[src/rtl/mux_rr_pkg.sv]
// rtl/mux_rr_pkg.sv - lane constants and helpers shared by the round-robin gather mux and its demux
package mux_rr_pkg;

  localparam int NUM_LANES = 4;

  typedef logic [1:0] lane_t;

  localparam lane_t S0 = 2'b00;
  localparam lane_t S1 = 2'b01;
  localparam lane_t S2 = 2'b10;
  localparam lane_t S3 = 2'b11;

  // Next lane in rotation; 2-bit wrap makes 3 -> 0.
  function automatic lane_t lane_next(input lane_t lane);
    return lane + 2'd1;
  endfunction

endpackage

[src/rtl/mux_rr_arbitro_rr.sv]
// rtl/mux_rr_arbitro_rr.sv - combinational round-robin arbiter, scans from ptr upward
module arbitro_rr
  import mux_rr_pkg::*;
(
  input  logic [NUM_LANES-1:0] pedido,
  input  lane_t                ptr,
  output logic [NUM_LANES-1:0] grant,
  output lane_t                idx,
  output logic                 hay
);

  lane_t cand;

  always_comb begin
    grant = '0;
    idx   = ptr;
    hay   = 1'b0;
    cand  = ptr;
    for (int k = 0; k < NUM_LANES; k++) begin
      cand = ptr + lane_t'(k);
      if (!hay && pedido[cand]) begin
        hay         = 1'b1;
        idx         = cand;
        grant[cand] = 1'b1;
      end
    end
  end

endmodule

[src/rtl/mux_rr.sv]
// rtl/mux_rr.sv - 4-to-1 round-robin gather of show-ahead FIFO lanes into one lane-tagged stream
module mux_rr
  import mux_rr_pkg::*;
#(
  parameter int DATA_BITS = 4
) (
  input  logic                 clk,
  input  logic                 reset_L,
  input  logic                 enb,
  input  logic [DATA_BITS-1:0] entrada0,
  input  logic [DATA_BITS-1:0] entrada1,
  input  logic [DATA_BITS-1:0] entrada2,
  input  logic [DATA_BITS-1:0] entrada3,
  input  logic                 vacio0,
  input  logic                 vacio1,
  input  logic                 vacio2,
  input  logic                 vacio3,
  input  logic                 pausa,
  output logic                 pop0,
  output logic                 pop1,
  output logic                 pop2,
  output logic                 pop3,
  output logic [DATA_BITS-1:0] salida,
  output logic                 valido,
  output logic [1:0]           selector
);

  logic [NUM_LANES-1:0] vacio;
  logic [NUM_LANES-1:0] pedido;
  logic [NUM_LANES-1:0] grant;
  lane_t                idx;
  lane_t                ptr;
  logic                 hay;
  logic [DATA_BITS-1:0] palabra;

  assign vacio  = {vacio3, vacio2, vacio1, vacio0};
  assign pedido = ~vacio & {NUM_LANES{enb & ~pausa}};

  arbitro_rr u_arbitro (
    .pedido (pedido),
    .ptr    (ptr),
    .grant  (grant),
    .idx    (idx),
    .hay    (hay)
  );

  // Pops are forced low during reset so no FIFO head is lost while the register is cleared.
  assign {pop3, pop2, pop1, pop0} = grant & {NUM_LANES{reset_L}};

  always_comb begin
    palabra = entrada0;
    case (idx)
      S0:      palabra = entrada0;
      S1:      palabra = entrada1;
      S2:      palabra = entrada2;
      default: palabra = entrada3;
    endcase
  end

  always_ff @(posedge clk or negedge reset_L) begin
    if (!reset_L) begin
      salida   <= '0;
      valido   <= 1'b0;
      selector <= S0;
      ptr      <= S0;
    end else if (hay) begin
      salida   <= palabra;
      selector <= idx;
      valido   <= 1'b1;
      ptr      <= lane_next(idx);
    end else begin
      valido   <= 1'b0;
    end
  end

endmodule

[config.mk]
export PLATFORM = asap7
export DESIGN_NAME = mux_rr
export DESIGN_NICKNAME = d
export VERILOG_FILES = /design/src/rtl/mux_rr_pkg.sv /design/src/rtl/mux_rr_arbitro_rr.sv /design/src/rtl/mux_rr.sv
export SDC_FILE = /design/constraint.sdc
export NUM_CORES = 1
export LEC_CHECK = 0
export ABC_AREA = 1
export BUFFER_PORTS_ARGS = -buffer_cell BUFx2_ASAP7_75t_R
export CAP_MARGIN = 20
export CORE_ASPECT_RATIO = 0.8
export CORE_MARGIN = 0.75
export CORE_UTILIZATION = 30
export CORNER = TC
export CTS_CLUSTER_DIAMETER = 50
export DETAILED_ROUTE_END_ITERATION = 10
export PLACE_DENSITY = 0.48
export SKIP_LAST_GASP = 1
export SLEW_MARGIN = 25
export SYNTH_ARGS = -nofsm -noshare
export SYNTH_HDL_FRONTEND = slang
export SYNTH_HIERARCHICAL = 1
export SYNTH_MINIMUM_KEEP_SIZE = 0
export SYNTH_SLANG_ARGS = --single-unit
[constraint.sdc]
# times in ps, capacitances in fF
create_clock -name clk -period 631 [get_ports clk]
set_clock_uncertainty 10 [all_clocks]
set_input_delay 63.1 -clock clk [delete_from_list [all_inputs] [get_ports clk]]
set_output_delay 63.1 -clock clk [all_outputs]
set_load 2 [all_outputs]
### Word-level counts from Yosys, hierarchy flattened

Index checks and enable logic that the tools add are counted.

* output and inout bits: 11
* input bits: 24
* logic and storage cells: 66
* register bits after elaboration: 9

* multiplexer cells: 29
* add/sub/neg operators: 4
* bitwise operators: 8
* reductions and logical operators: 11
* $lt $le $gt $ge: 8
* equal/unequal tests: 2

Operator list (count)
* $mux 4: 4
* $mux 1: 13
* $lt 2x3->1 const B: 4
* $or 4x4->4: 3
* $pmux 4 s3: 1
* $and 4x4->4: 2
* $bmux 1 s2: 4
* $demux 1 s2: 4
* $ge 2x1->1 const B: 4
* $logic_and 1x1->1: 7
* $mux 2: 3
* $add 2x1->2 const B: 2
* $add 2x2->2 const B: 2
* $not 4->4: 1
* $logic_not 1->1: 3
* $eq 2x1->1 const B: 1
* $eq 2x2->1 const B: 1
* $logic_not 2->1: 1
* $and 1x1->1: 1
* $not 1->1: 1

### Logic depth before layout (Yosys ltp)

Gate-level depths: netlist (run 1).

* word-level depth: 17
* depth in mapped cells: 17
* gate-level depth less buffers: 16

### Cells and area by module

Netlist (run 1), hierarchy kept.

By module, submodules not included
* mux_rr: area each 9.987 sq um, sequential area each 3.412 sq um, times used 1, cells each 81
* arbitro_rr: area each 8.631 sq um, sequential area each 0.000 sq um, times used 1, cells each 76

### Least setup slack after synthesis (run 1)

OpenSTA, ideal clock, no wires.

* path type: input port to flip-flop
* from: input pausa
* to: register salida[2]
* required time: 597.6 ps
* stages on the path: 17
* path slack: 250.5 ps
* buffers on the path: 1
* arrival time: 347.0 ps
* library setup time: 23.4 ps
* cells stage by stage: INVx1 > AND3x1 > INVx1 > NOR2x2 > NOR2x2 > NAND2x1 > NAND2x2 > NOR3x1 > INVx2 > AOI21x1 > NOR2x2 > BUFx12f > NOR2x2 > NAND2x1 > NAND2x1 > NOR2x1 > AOI21x1

* cells in the longest elaborated chain, start to end: 17
* elaborated cells between the ends (all ways): 28
* those cells by class: 2 x eq/ne; 16 x mux; 3 x bitwise; 7 x reduce/logical

Ends and longest elaborated chain
* from (decl): RTL line mux_rr.sv:18 `input logic pausa,`
* $not 1->1 (*): RTL line mux_rr.sv:37 `assign pedido = ~vacio & {NUM_LANES{enb & ~pausa}};`
* $and 1x1->1 (*): RTL line mux_rr.sv:37
* $and 4x4->4 (*): RTL line mux_rr.sv:37
* net pedido[3]: RTL line mux_rr.sv:29 `logic [NUM_LANES-1:0] pedido;`
* $bmux 1 s2: RTL line mux_rr_arbitro_rr.sv:21 `if (!hay && pedido[cand]) begin`
* $mux 1 (implied by the code): RTL line mux_rr_arbitro_rr.sv:21
* $mux 1: RTL line mux_rr_arbitro_rr.sv:21
* $logic_not 1->1: RTL line mux_rr_arbitro_rr.sv:21
* (+3 left out)
* $logic_and 1x1->1: RTL line mux_rr_arbitro_rr.sv:21
* $mux 1: RTL line mux_rr_arbitro_rr.sv:21
* $logic_not 1->1: RTL line mux_rr_arbitro_rr.sv:21
* $logic_and 1x1->1: RTL line mux_rr_arbitro_rr.sv:21
* $mux 2 (*): RTL line mux_rr_arbitro_rr.sv:21
* net idx[1]: RTL line mux_rr.sv:31 `lane_t idx;`
* $eq 2x2->1 (tied with other cells): RTL line mux_rr.sv:52 `case (idx)`
* $pmux 4 s3 (*): RTL line mux_rr.sv:52
* to (signal assigned): RTL line mux_rr.sv:67 `salida <= palabra;`
* to (decl): RTL line mux_rr.sv:23 `output logic [DATA_BITS-1:0] salida,`

The timed path passes the listed nets; every way through them passes the cells marked *. The select of a mux whose other input is x is not followed.
A chain may end at the register's enable or synchronous reset.

### Final worst setup path (run 1)

* from: register ptr[0]
* to: register salida[1]

* cells in the longest elaborated chain, start to end: 14
* elaborated cells between the ends (all ways): 28
* those cells by class: 3 x add/sub; 2 x eq/ne; 16 x mux; 7 x reduce/logical

Ends and longest elaborated chain
* from (decl): RTL line mux_rr.sv:32 `lane_t ptr;`
* from (signal assigned): RTL line mux_rr.sv:70 `ptr <= lane_next(idx);`
* parallel branches: the longest is 11 deep, another holds $add 2x1->2
* $mux 2 (*): RTL line mux_rr_arbitro_rr.sv:21
* net idx[0]: RTL line mux_rr.sv:31
* $eq 2x2->1 (tied with other cells): RTL line mux_rr.sv:52
* $pmux 4 s3 (*): RTL line mux_rr.sv:52

Mark *: on every way through the listed nets, which the timed path passes. The select of a mux whose other input is x is not followed.

==> flow_summary.yaml, run 1 <==
clocking:
  cts-hold-fix-buffers: 0
  cts_tree: "built"
  cts_resized: 0
  cts_root_buf: "BUFx2"
  cts_buffers: 3
  cts-htree-levels: 1
  insertion_delay_ps: 38
  post-cts-setup-buffer-count: 0
  path_clk_slew_ps: 19
  cts_sinks: 9
  clk_path_buf_depth: 2
run:
  maxCapViolCount: 0
synth:
  synth_cell_types: 30
  syn_inst: 157
  synth.cell_area_sq_um: 18.6
  ys_top_cells_by_area: "DFFASRHQNx1 (18%), NAND2x1 (13%), NOR2x1 (8.9%)"
  async_reset_ff_share_pct: 100
  yosys_register_bits: 9
  synth_area_leader_cell: "DFFASRHQNx1"
  avgSynthCellArea_sq_um: 0.119
  synthFlopType: "DFFASRHQNx1"
  yosysWarnings: 33
  synth_top_cell_area_share_pct: 18.3
  ys_seq_area_share_pct: 18.3
global_routing:
  grt_max_degree: 19
  gr-total-overflow: 0
  grt_usage_pct: 5.02
  grt_first_pass_wirelength_um: 579
  grt_pass1_vias: 1347
worst_setup_path:
  path_cells: "INVx1 -> NAND2x1 -> NAND2x1 -> NOR2x2 -> NAND2x2 -> NOR3x1 -> AO21x2 -> INVx1 -> NAND3x1 -> NAND2x1 -> NOR2x1 -> AOI21x1"
  path_buf_inv: 2
  cp-start-kind: "flop"
  worstPathArrival_ps: 496
  crit_family: "simple AND/OR/NAND/NOR gates"
  critPathKind: "flop to flop"
  cp_slowest_stage_delay_ps: 94
  crit_fanout: 18
  cpMostUsedCell: "NAND2x1"
  cp.required_ps: 642
  crit_path_end_kind: "flop"
  cp_slowest_cell: "INVx1"
layout:
  fin_nets: 222
  design_area_sq_um: 22.1
  regArea_sq_um: 3.41
  multi_input_area_sq_um: 12.8
  drive_above_1_share_pct: 34.5
  fillers: 301
  layout.cells.non_filler: 247
  num_antenna_cells: 0
  area_growth_syn_to_layout_pct: 18.5
pwr:
  power_leakage_nw: 15.2
  power_density_nw_per_um2: 11400
  power_uw: 251
  peakVddDrop_mv: 2.25
detailed_routing:
  wirelength_um: 347
  ant_nets: 0
  drc: 0
  vias_per_cell: 5.46
  wl_m3_um: 148
  drt_pass1_iterations: 2
  drt_iter0_drc: 6
  routed.top_layer: "M5"
  via_count: 1349
  wl_m4_um: 18
  m2_length_um: 153
  wl_per_cell_um: 1.40
die:
  die_height_um: 8.55
  core.rowCount: 25
  num_io_pins: 35
  die-area_sq_um: 88.1
  coreArea_sq_um: 59.0
  start_util_pct: 31.5
  dieWidth_um: 10.3
sta:
  slew_headroom_pct: 35.1
  setup_viol: 0
  max_freq_ghz: 2.06
  hold-worst-slack_ps: 13.1
  drv_slew: 0
  tightest_slew_ps: 208
  layout_worst_path_cycle_share_pct: 76.9
  hold_viol: 0
  fin_setup_tns_ps: 0
  rsz0062_at_grt: "false"
  fin_crit_ps: 485
min_path:
  min_path_type: "input port to asynchronous set/reset pin"
run_status:
  status: "finished clean"
place:
  dpl_cell_area_sq_um: 21.8
  io_buffers: 34
  globalplace.congestion: 0.540
  detailed_place_hpwl_um: 292
  placed_cells: 243
==> worst paths after layout <==
kind,from,endpoint,slack (ps),cells past startpoint
worst min register to register,selector[0]$_DFFE_PN0P_,selector[0]$_DFFE_PN0P_,49,1
worst max-delay path,ptr[0]$_DFFE_PN0P_,salida[1]$_DFFE_PN0P_,146,12
worst min-delay path,reset_L,salida[2]$_DFFE_PN0P_,13,1
max in group asynchronous,reset_L,ptr[0]$_DFFE_PN0P_,580,1
min in group clk,entrada0[0],salida[0]$_DFFE_PN0P_,36,3
worst max register to register,ptr[0]$_DFFE_PN0P_,salida[1]$_DFFE_PN0P_,146,12
==> cell type report <==
cell class                      count  share of cell area, %
Tie cell                            9                   1.78
Clock buffer                        4                   1.32
Timing Repair Buffer               34                   11.2
Multi-Input combinational cell    117                   58.0
Sequential cell                     9                   15.5
Tap cell                           50                   6.61
Inverter                           24                   5.55
==> logic make-up (layout without fill, tap and decap cells) <==
kind of cell,after synthesis,in the layout,share of synthesized area (%)
simple gates,88,88,50.6
buf+inv,30,62,12.7
compound gates,27,27,16.4
flops,9,9,18.3
xor+xnor,2,2,1.80
other cells,1,9,0.235
==> Yosys cell counts, types with 2 or more instances <==
cell type / count
AND2x2: 8
AND3x1: 8
AO21x1: 5
AOI21x1: 13
AOI22x1: 3
BUFx12f: 3
DFFASRHQNx1: 9
INVx1: 19
INVx2: 2
NAND2x1: 27
NAND2x2: 4
NAND3x1: 9
NOR2x1: 19
NOR2x2: 7
NOR3x1: 3
OA21x2: 2
OAI21x1: 3
==> worst register-to-register path: stages, from the launching register on <==
cell,delay [ps]
DFFASRHQNx1,56
INVx1,94
NAND2x1,42
NAND2x1,34
NOR2x2,25
NAND2x2,24
NOR3x1,25
AO21x2,61
INVx1,38
NAND3x1,15
NAND2x1,17
NOR2x1,15
AOI21x1,14
==> registers in the layout (all words and copies together) (netlist names) <==
| register | count |
|---|---|
| ptr | 2 |
| salida | 4 |
| selector | 2 |
| valido | 1 |
==> cell usage in the layout, fill, tap and decap left out, drive strengths merged, types with 4 or more instances in the layout <==
master,synthesis,routed
AND2,8,8
AND3,8,8
AO21,6,6
AOI21,13,13
BUF,6,38
DFFASRHQN,9,9
INV,24,24
NAND2,31,31
NAND3,9,9
NOR2,26,26
NOR3,4,4
TIEHI,1,9
==> layer usage <==
layer  vias to the layer above  global-route usage, %
M7                           -                      0
M6                           0                      0
M5                           0                   2.19
M4                          26                  0.765
M3                          57                   9.29
M2                         706                   12.1
M1                         560                      -
==> metrics by stage <==
step	util, %	setup WS, ps
final	37.4	146
after global routing	37.4	122
after CTS	37.4	145
after detailed placement	36.9	140
after global placement	36.9	149
after floorplan	-	251
==> report_power, final <==
| group | leakage [nW] | internal [mW] | switching [mW] |
|---|---|---|---|
| Sequential | 1.63 | 0.0309 | 0.00369 |
| Combinational | 13.3 | 0.0700 | 0.134 |
| Clock | 0.273 | 0.00640 | 0.00593 |
| Total | 15.2 | 0.107 | 0.144 |
(Power assumes the default switching activity.)
==> run 2: changes to the inputs <==
--- a/config.mk
+++ b/config.mk
@@ -14,7 +14,7 @@
 export CORNER = TC
 export CTS_CLUSTER_DIAMETER = 50
 export DETAILED_ROUTE_END_ITERATION = 10
-export PLACE_DENSITY = 0.48
+export PLACE_DENSITY = 0.5
 export SKIP_LAST_GASP = 1
 export SLEW_MARGIN = 25
 export SYNTH_ARGS = -nofsm -noshare
==> constraint.sdc (replaced) <==
# times in ps, capacitances in fF
create_clock -name clk -period 425 [get_ports clk]
set_clock_uncertainty 10 [all_clocks]
set_input_delay 42.5 -clock clk [delete_from_list [all_inputs] [get_ports clk]]
set_output_delay 42.5 -clock clk [all_outputs]
set_load 2 [all_outputs]
==> flow_summary.yaml, run 2 (synthesis results as in run 1) <==
clocking:
  clk_path_buf_depth: 2
  insertion_delay_ps: 38
  cts-htree-levels: 1
  cts_sinks: 9
  cts_tree: "built"
  cts_resized: 0
  cts_buffers: 3
  path_clk_slew_ps: 19
  cts_root_buf: "BUFx2"
sta:
  tightest_slew_ps: 96.4
  fin_setup_tns_ps: 0
  hold_viol: 0
  rsz0062_at_grt: "false"
  setup_viol: 0
  slew_headroom_pct: 69.9
  fin_crit_ps: 402
  max_freq_ghz: 2.49
  drv_slew: 0
  layout_worst_path_cycle_share_pct: 94.6
layout:
  final_common_cell: "BUFx2"
  area_growth_syn_to_layout_pct: 21.5
  largest_reg_flops: 4
  final_cell_mix: "BUFx2 (39), NAND2x1 (27), INVx1 (19), NOR2x1 (19), AOI21x1 (13)"
  num_antenna_cells: 0
  drive_above_1_share_pct: 36.5
  top_regs: "salida (4), ptr (2), selector (2)"
  regMostFlops: "salida"
  fin_nets: 228
global_routing:
  grt_pass1_vias: 1348
  grt-busiest-layer: "M2"
  use_m2_pct: 11.9
  gr-total-overflow: 0
  grt_max_degree: 19
  m3_usage_pct: 8.76
  grtUsagem4_pct: 1.04
  grt_usage_pct: 4.82
  grt_first_pass_wirelength_um: 560
worst_setup_path:
  worstPathArrival_ps: 349
  cp_slowest_stage_delay_ps: 65
  cpMostUsedCell: "NAND2x2"
  crit_fanout: 6
  path_cells: "INVx1 -> INVx2 -> AOI21x1 -> NAND2x2 -> NAND2x2 -> NOR3x2 -> BUFx3 -> AOI22x1 -> NAND2x1 -> AND2x2 -> BUFx2"
  cp.required_ps: 373
  cp-start-kind: "flop"
  critPathKind: "flop to output pin"
  crit_path_end_kind: "output pin"
  cp_slowest_cell: "DFFASRHQNx1"
die:
  coreArea_sq_um: 59.0
  num_io_pins: 35
  core.rowCount: 25
  die-area_sq_um: 88.1
  start_util_pct: 31.5
  dieWidth_um: 10.3
  die_height_um: 8.55
detailed_routing:
  wirelength_um: 334
  drt_pass1_iterations: 2
  wl_per_cell_um: 1.32
  ant_nets: 0
  drt_iter0_drc: 20
  vias_per_cell: 5.32
  via_count: 1347
  drc: 0
place:
  globalplace.congestion: 0.520
  io_buffers: 34
  detailed_place_hpwl_um: 280
pwr:
  power_leakage_nw: 16.0
  power_uw: 383
  power_density_nw_per_um2: 16900
  peakVddDrop_mv: 3.33
run_status:
  status: "finished clean"
min_path:
  min_path_type: "input port to asynchronous set/reset pin"
run:
  maxCapViolCount: 0
run 2: cell types whose count changed in the layout (fill, tap and decap cells not counted):
cell / change
BUFx3: +4
BUFx2: +1
BUFx6f: +1
run 2: per-layer routing:
layer | routed length (um) | part of all wire, %
M7 | 0 | 0
M6 | 0 | 0
M5 | 19 | 5.7
M4 | 21 | 6.3
M3 | 145 | 43
M2 | 147 | 44
run 2: metrics by stage:
stage	hold slack [ps]	util (%)	worst slack (ps)	cell area [sq um]	std cells
3_5_place_dp	38.8	37.7	18.5	22.3	248
2_1_floorplan	11.3	-	52.0	19.0	165
5_1_grt	7.56	38.3	3.65	22.6	253
4_1_cts	9.68	38.3	22.0	22.6	253
3_3_place_gp	38.8	37.7	16.0	22.3	248
6_report	7.67	38.3	23.0	22.6	253
run 2: cell type report:
class | count | area (sq um)
clock buffers | 4 | 0.292
fillers | 317 | 36.4
inverters | 24 | 1.22
multi-input cells | 117 | 12.8
flip-flops and latches | 9 | 3.41
well taps | 50 | 1.46
tie cells | 9 | 0.394
repair buffers | 40 | 3.05
run 2: report_power, final:
group | total [mW] | leakage [nW] | internal, mW | switching [mW]
sequential | 0.0512 | 1.63 | 0.0459 | 0.00537
combinational | 0.313 | 14.1 | 0.113 | 0.201
clock | 0.0184 | 0.273 | 0.00951 | 0.00886
run 2: path summary, 6_finish.rpt:
| kind | from | end | slack, ps | cells after the start |
|---|---|---|---|---|
| worst max register to register | ptr[0]$_DFFE_PN0P_ | salida[3]$_DFFE_PN0P_ | 30 | 16 |
| worst max-delay path | ptr[1]$_DFFE_PN0P_ | pop2 | 23 | 11 |
| max in group asynchronous | reset_L | ptr[1]$_DFFE_PN0P_ | 380 | 2 |
| min in group clk | entrada2[3] | salida[3]$_DFFE_PN0P_ | 15 | 3 |
| worst min register to register | selector[0]$_DFFE_PN0P_ | selector[0]$_DFFE_PN0P_ | 48 | 1 |
| worst min-delay path | reset_L | salida[3]$_DFFE_PN0P_ | 8 | 2 |
run 2: repair_timing:
item                      in CTS  in global routing
setup buffers                  0                  0
hold buffers                   1                  0
hold endpoints to repair       9                  0
run 2: worst max-delay path, delay by kind of cell (launching register included):
kind            cells  cell delay (ps)
compound gates      2               48
flops               1               65
simple gates        5               85
buf+inv             4              109
==> run 3: changes to the inputs <==
--- a/config.mk
+++ b/config.mk
@@ -14,7 +14,7 @@
 export CORNER = TC
 export CTS_CLUSTER_DIAMETER = 50
 export DETAILED_ROUTE_END_ITERATION = 10
-export PLACE_DENSITY = 0.5
+export PLACE_DENSITY = 0.48
 export SKIP_LAST_GASP = 1
 export SLEW_MARGIN = 25
 export SYNTH_ARGS = -nofsm -noshare
==> constraint.sdc (replaced) <==
# times in ps, capacitances in fF
create_clock -name clk -period 430 [get_ports clk]
set_clock_uncertainty 10 [all_clocks]
set_input_delay 43 -clock clk [delete_from_list [all_inputs] [get_ports clk]]
set_output_delay 43 -clock clk [all_outputs]
set_load 2 [all_outputs]
==> flow_summary.yaml, run 3 (synthesis results as in run 1) <==
layout:
  post-route-util_pct: 38.0
  area_growth_syn_to_layout_pct: 20.6
  num_antenna_cells: 0
  fin_nets: 226
  final_cell_mix: "BUFx2 (39), NAND2x1 (27), INVx1 (19), NOR2x1 (19), AOI21x1 (13)"
  regMostFlops: "salida"
  drive_above_1_share_pct: 35.8
  final_common_cell: "BUFx2"
  largest_reg_flops: 4
  top_regs: "salida (4), ptr (2), selector (2)"
worst_setup_path:
  crit_fanout: 18
  critPathKind: "flop to flop"
  worstPathArrival_ps: 412
  crit_path_end_kind: "flop"
  crit_start: "ptr[0]$_DFFE_PN0P_"
  r2r_start: "ptr[0]$_DFFE_PN0P_"
  cp.required_ps: 441
  cp-start-kind: "flop"
sta:
  max_freq_ghz: 2.49
  rsz0062_at_grt: "false"
  slew_headroom_pct: 71.9
  setup_viol: 0
  hold_viol: 0
  fin_crit_ps: 401
  drv_slew: 0
  layout_worst_path_cycle_share_pct: 93.3
  tightest_slew_ps: 89.9
  fin_setup_tns_ps: 0
detailed_routing:
  drt_iter0_drc: 16
  via_count: 1365
  drc: 0
  drt_pass1_iterations: 3
  wirelength_um: 353
  vias_per_cell: 5.44
  wl_per_cell_um: 1.41
  ant_nets: 0
clocking:
  post-cts-setup-buffer-count: 0
  clk_path_buf_depth: 2
  cts-htree-levels: 1
  insertion_delay_ps: 38
  cts_buffers: 3
  cts_tree: "built"
  cts_resized: 0
  cts_root_buf: "BUFx2"
  path_clk_slew_ps: 18
  cts_sinks: 9
min_path:
  min_path_type: "input port to asynchronous set/reset pin"
place:
  io_buffers: 34
  detailed_place_hpwl_um: 304
  globalplace.congestion: 0.559
global_routing:
  gr-total-overflow: 0
  grt_pass1_vias: 1425
  grt_first_pass_wirelength_um: 599
  grt_usage_pct: 5.18
  grt_max_degree: 19
die:
  dieWidth_um: 10.3
  core.rowCount: 25
  die_height_um: 8.55
  coreArea_sq_um: 59.0
  num_io_pins: 35
  start_util_pct: 31.5
  die-area_sq_um: 88.1
pwr:
  peakVddDrop_mv: 2.76
  sw_frac_of_total_pct: 56.7
  p_clk_share_pct: 4.8
  internal-power_uw: 164
  power_leakage_nw: 15.7
  p_seq_share_pct: 13.4
  p_switching_uw: 215
  p_comb_share_pct: 81.8
  power_density_nw_per_um2: 16900
run:
  maxCapViolCount: 0
run_status:
  status: "finished clean"
## run 3: cell types whose count changed in the layout (fill, tap and decap cells not counted), sizes merged
cell | before | now
BUF | 44 | 42
## run 3: routing by layer
layer,wire length (um),up-vias,GRT usage (%)
M7,0,-,0
M6,0,0,0
M5,28,0,2.30
M4,18,27,0.900
M3,158,57,10.2
M2,147,714,11.7
M1,-,567,-
## run 3: worst max-delay path: stages (launching register included)
cell and delay, ps:
DFFASRHQNx1 56, INVx1 15, BUFx6f 30, NAND2x1 22, NAND2x1 27, NOR2x2 25, NAND2x2 23, NOR2x2 22
NOR2x1 15, AO21x2 35, BUFx3 34, NAND3x1 15, NAND2x1 15, NOR2x1 15, AOI21x1 14
## run 3: path summary, 6_finish.rpt
check	cells past startpoint	endpoint	slack (ps)
max in group asynchronous	2	selector[1]$_DFFE_PN0P_	384
worst max-delay path	14	salida[1]$_DFFE_PN0P_	29
worst max register to register	14	salida[1]$_DFFE_PN0P_	29
worst min-delay path	2	salida[3]$_DFFE_PN0P_	8
min in group clk	3	salida[3]$_DFFE_PN0P_	16
worst min register to register	1	selector[0]$_DFFE_PN0P_	48
## run 3: power groups by stage
stage               Sequential (mW)  Combinational (mW)  Clock, mW
global placement             0.0515               0.311          0
CTS                          0.0509               0.313     0.0182
finish                       0.0507               0.310     0.0181
floorplan                    0.0509               0.300          0
global route                 0.0517               0.328     0.0192
detailed placement           0.0516               0.312          0
## run 3: area by class of cell
type	instances	area, sq um
timing repair buffer	38	2.87
tie	9	0.394
multi-input combinational	117	12.8
inverter	24	1.22
sequential	9	3.41
fill	324	36.6
clock buffer	4	0.292
tap	50	1.46
## run 3: through the flow
step           cell area [sq um]  instances  power (mW)  setup WS [ps]  hold WS (ps)
3_3_place_gp                22.1        246       0.362           21.6          39.0
5_1_grt                     22.5        251       0.399           6.07          8.96
4_1_cts                     22.5        251       0.382           29.4          9.70
3_5_place_dp                22.1        246       0.363           20.6          39.1
2_1_floorplan               19.0        165       0.351           57.0          11.8
6_report                    22.5        251       0.379           28.8          8.17
## run 3: repair_timing
action | CTS | global route
endpoints found under the setup margin | 0 | 0
hold buffers | 1 | 0
endpoints found under the hold margin | 9 | 0
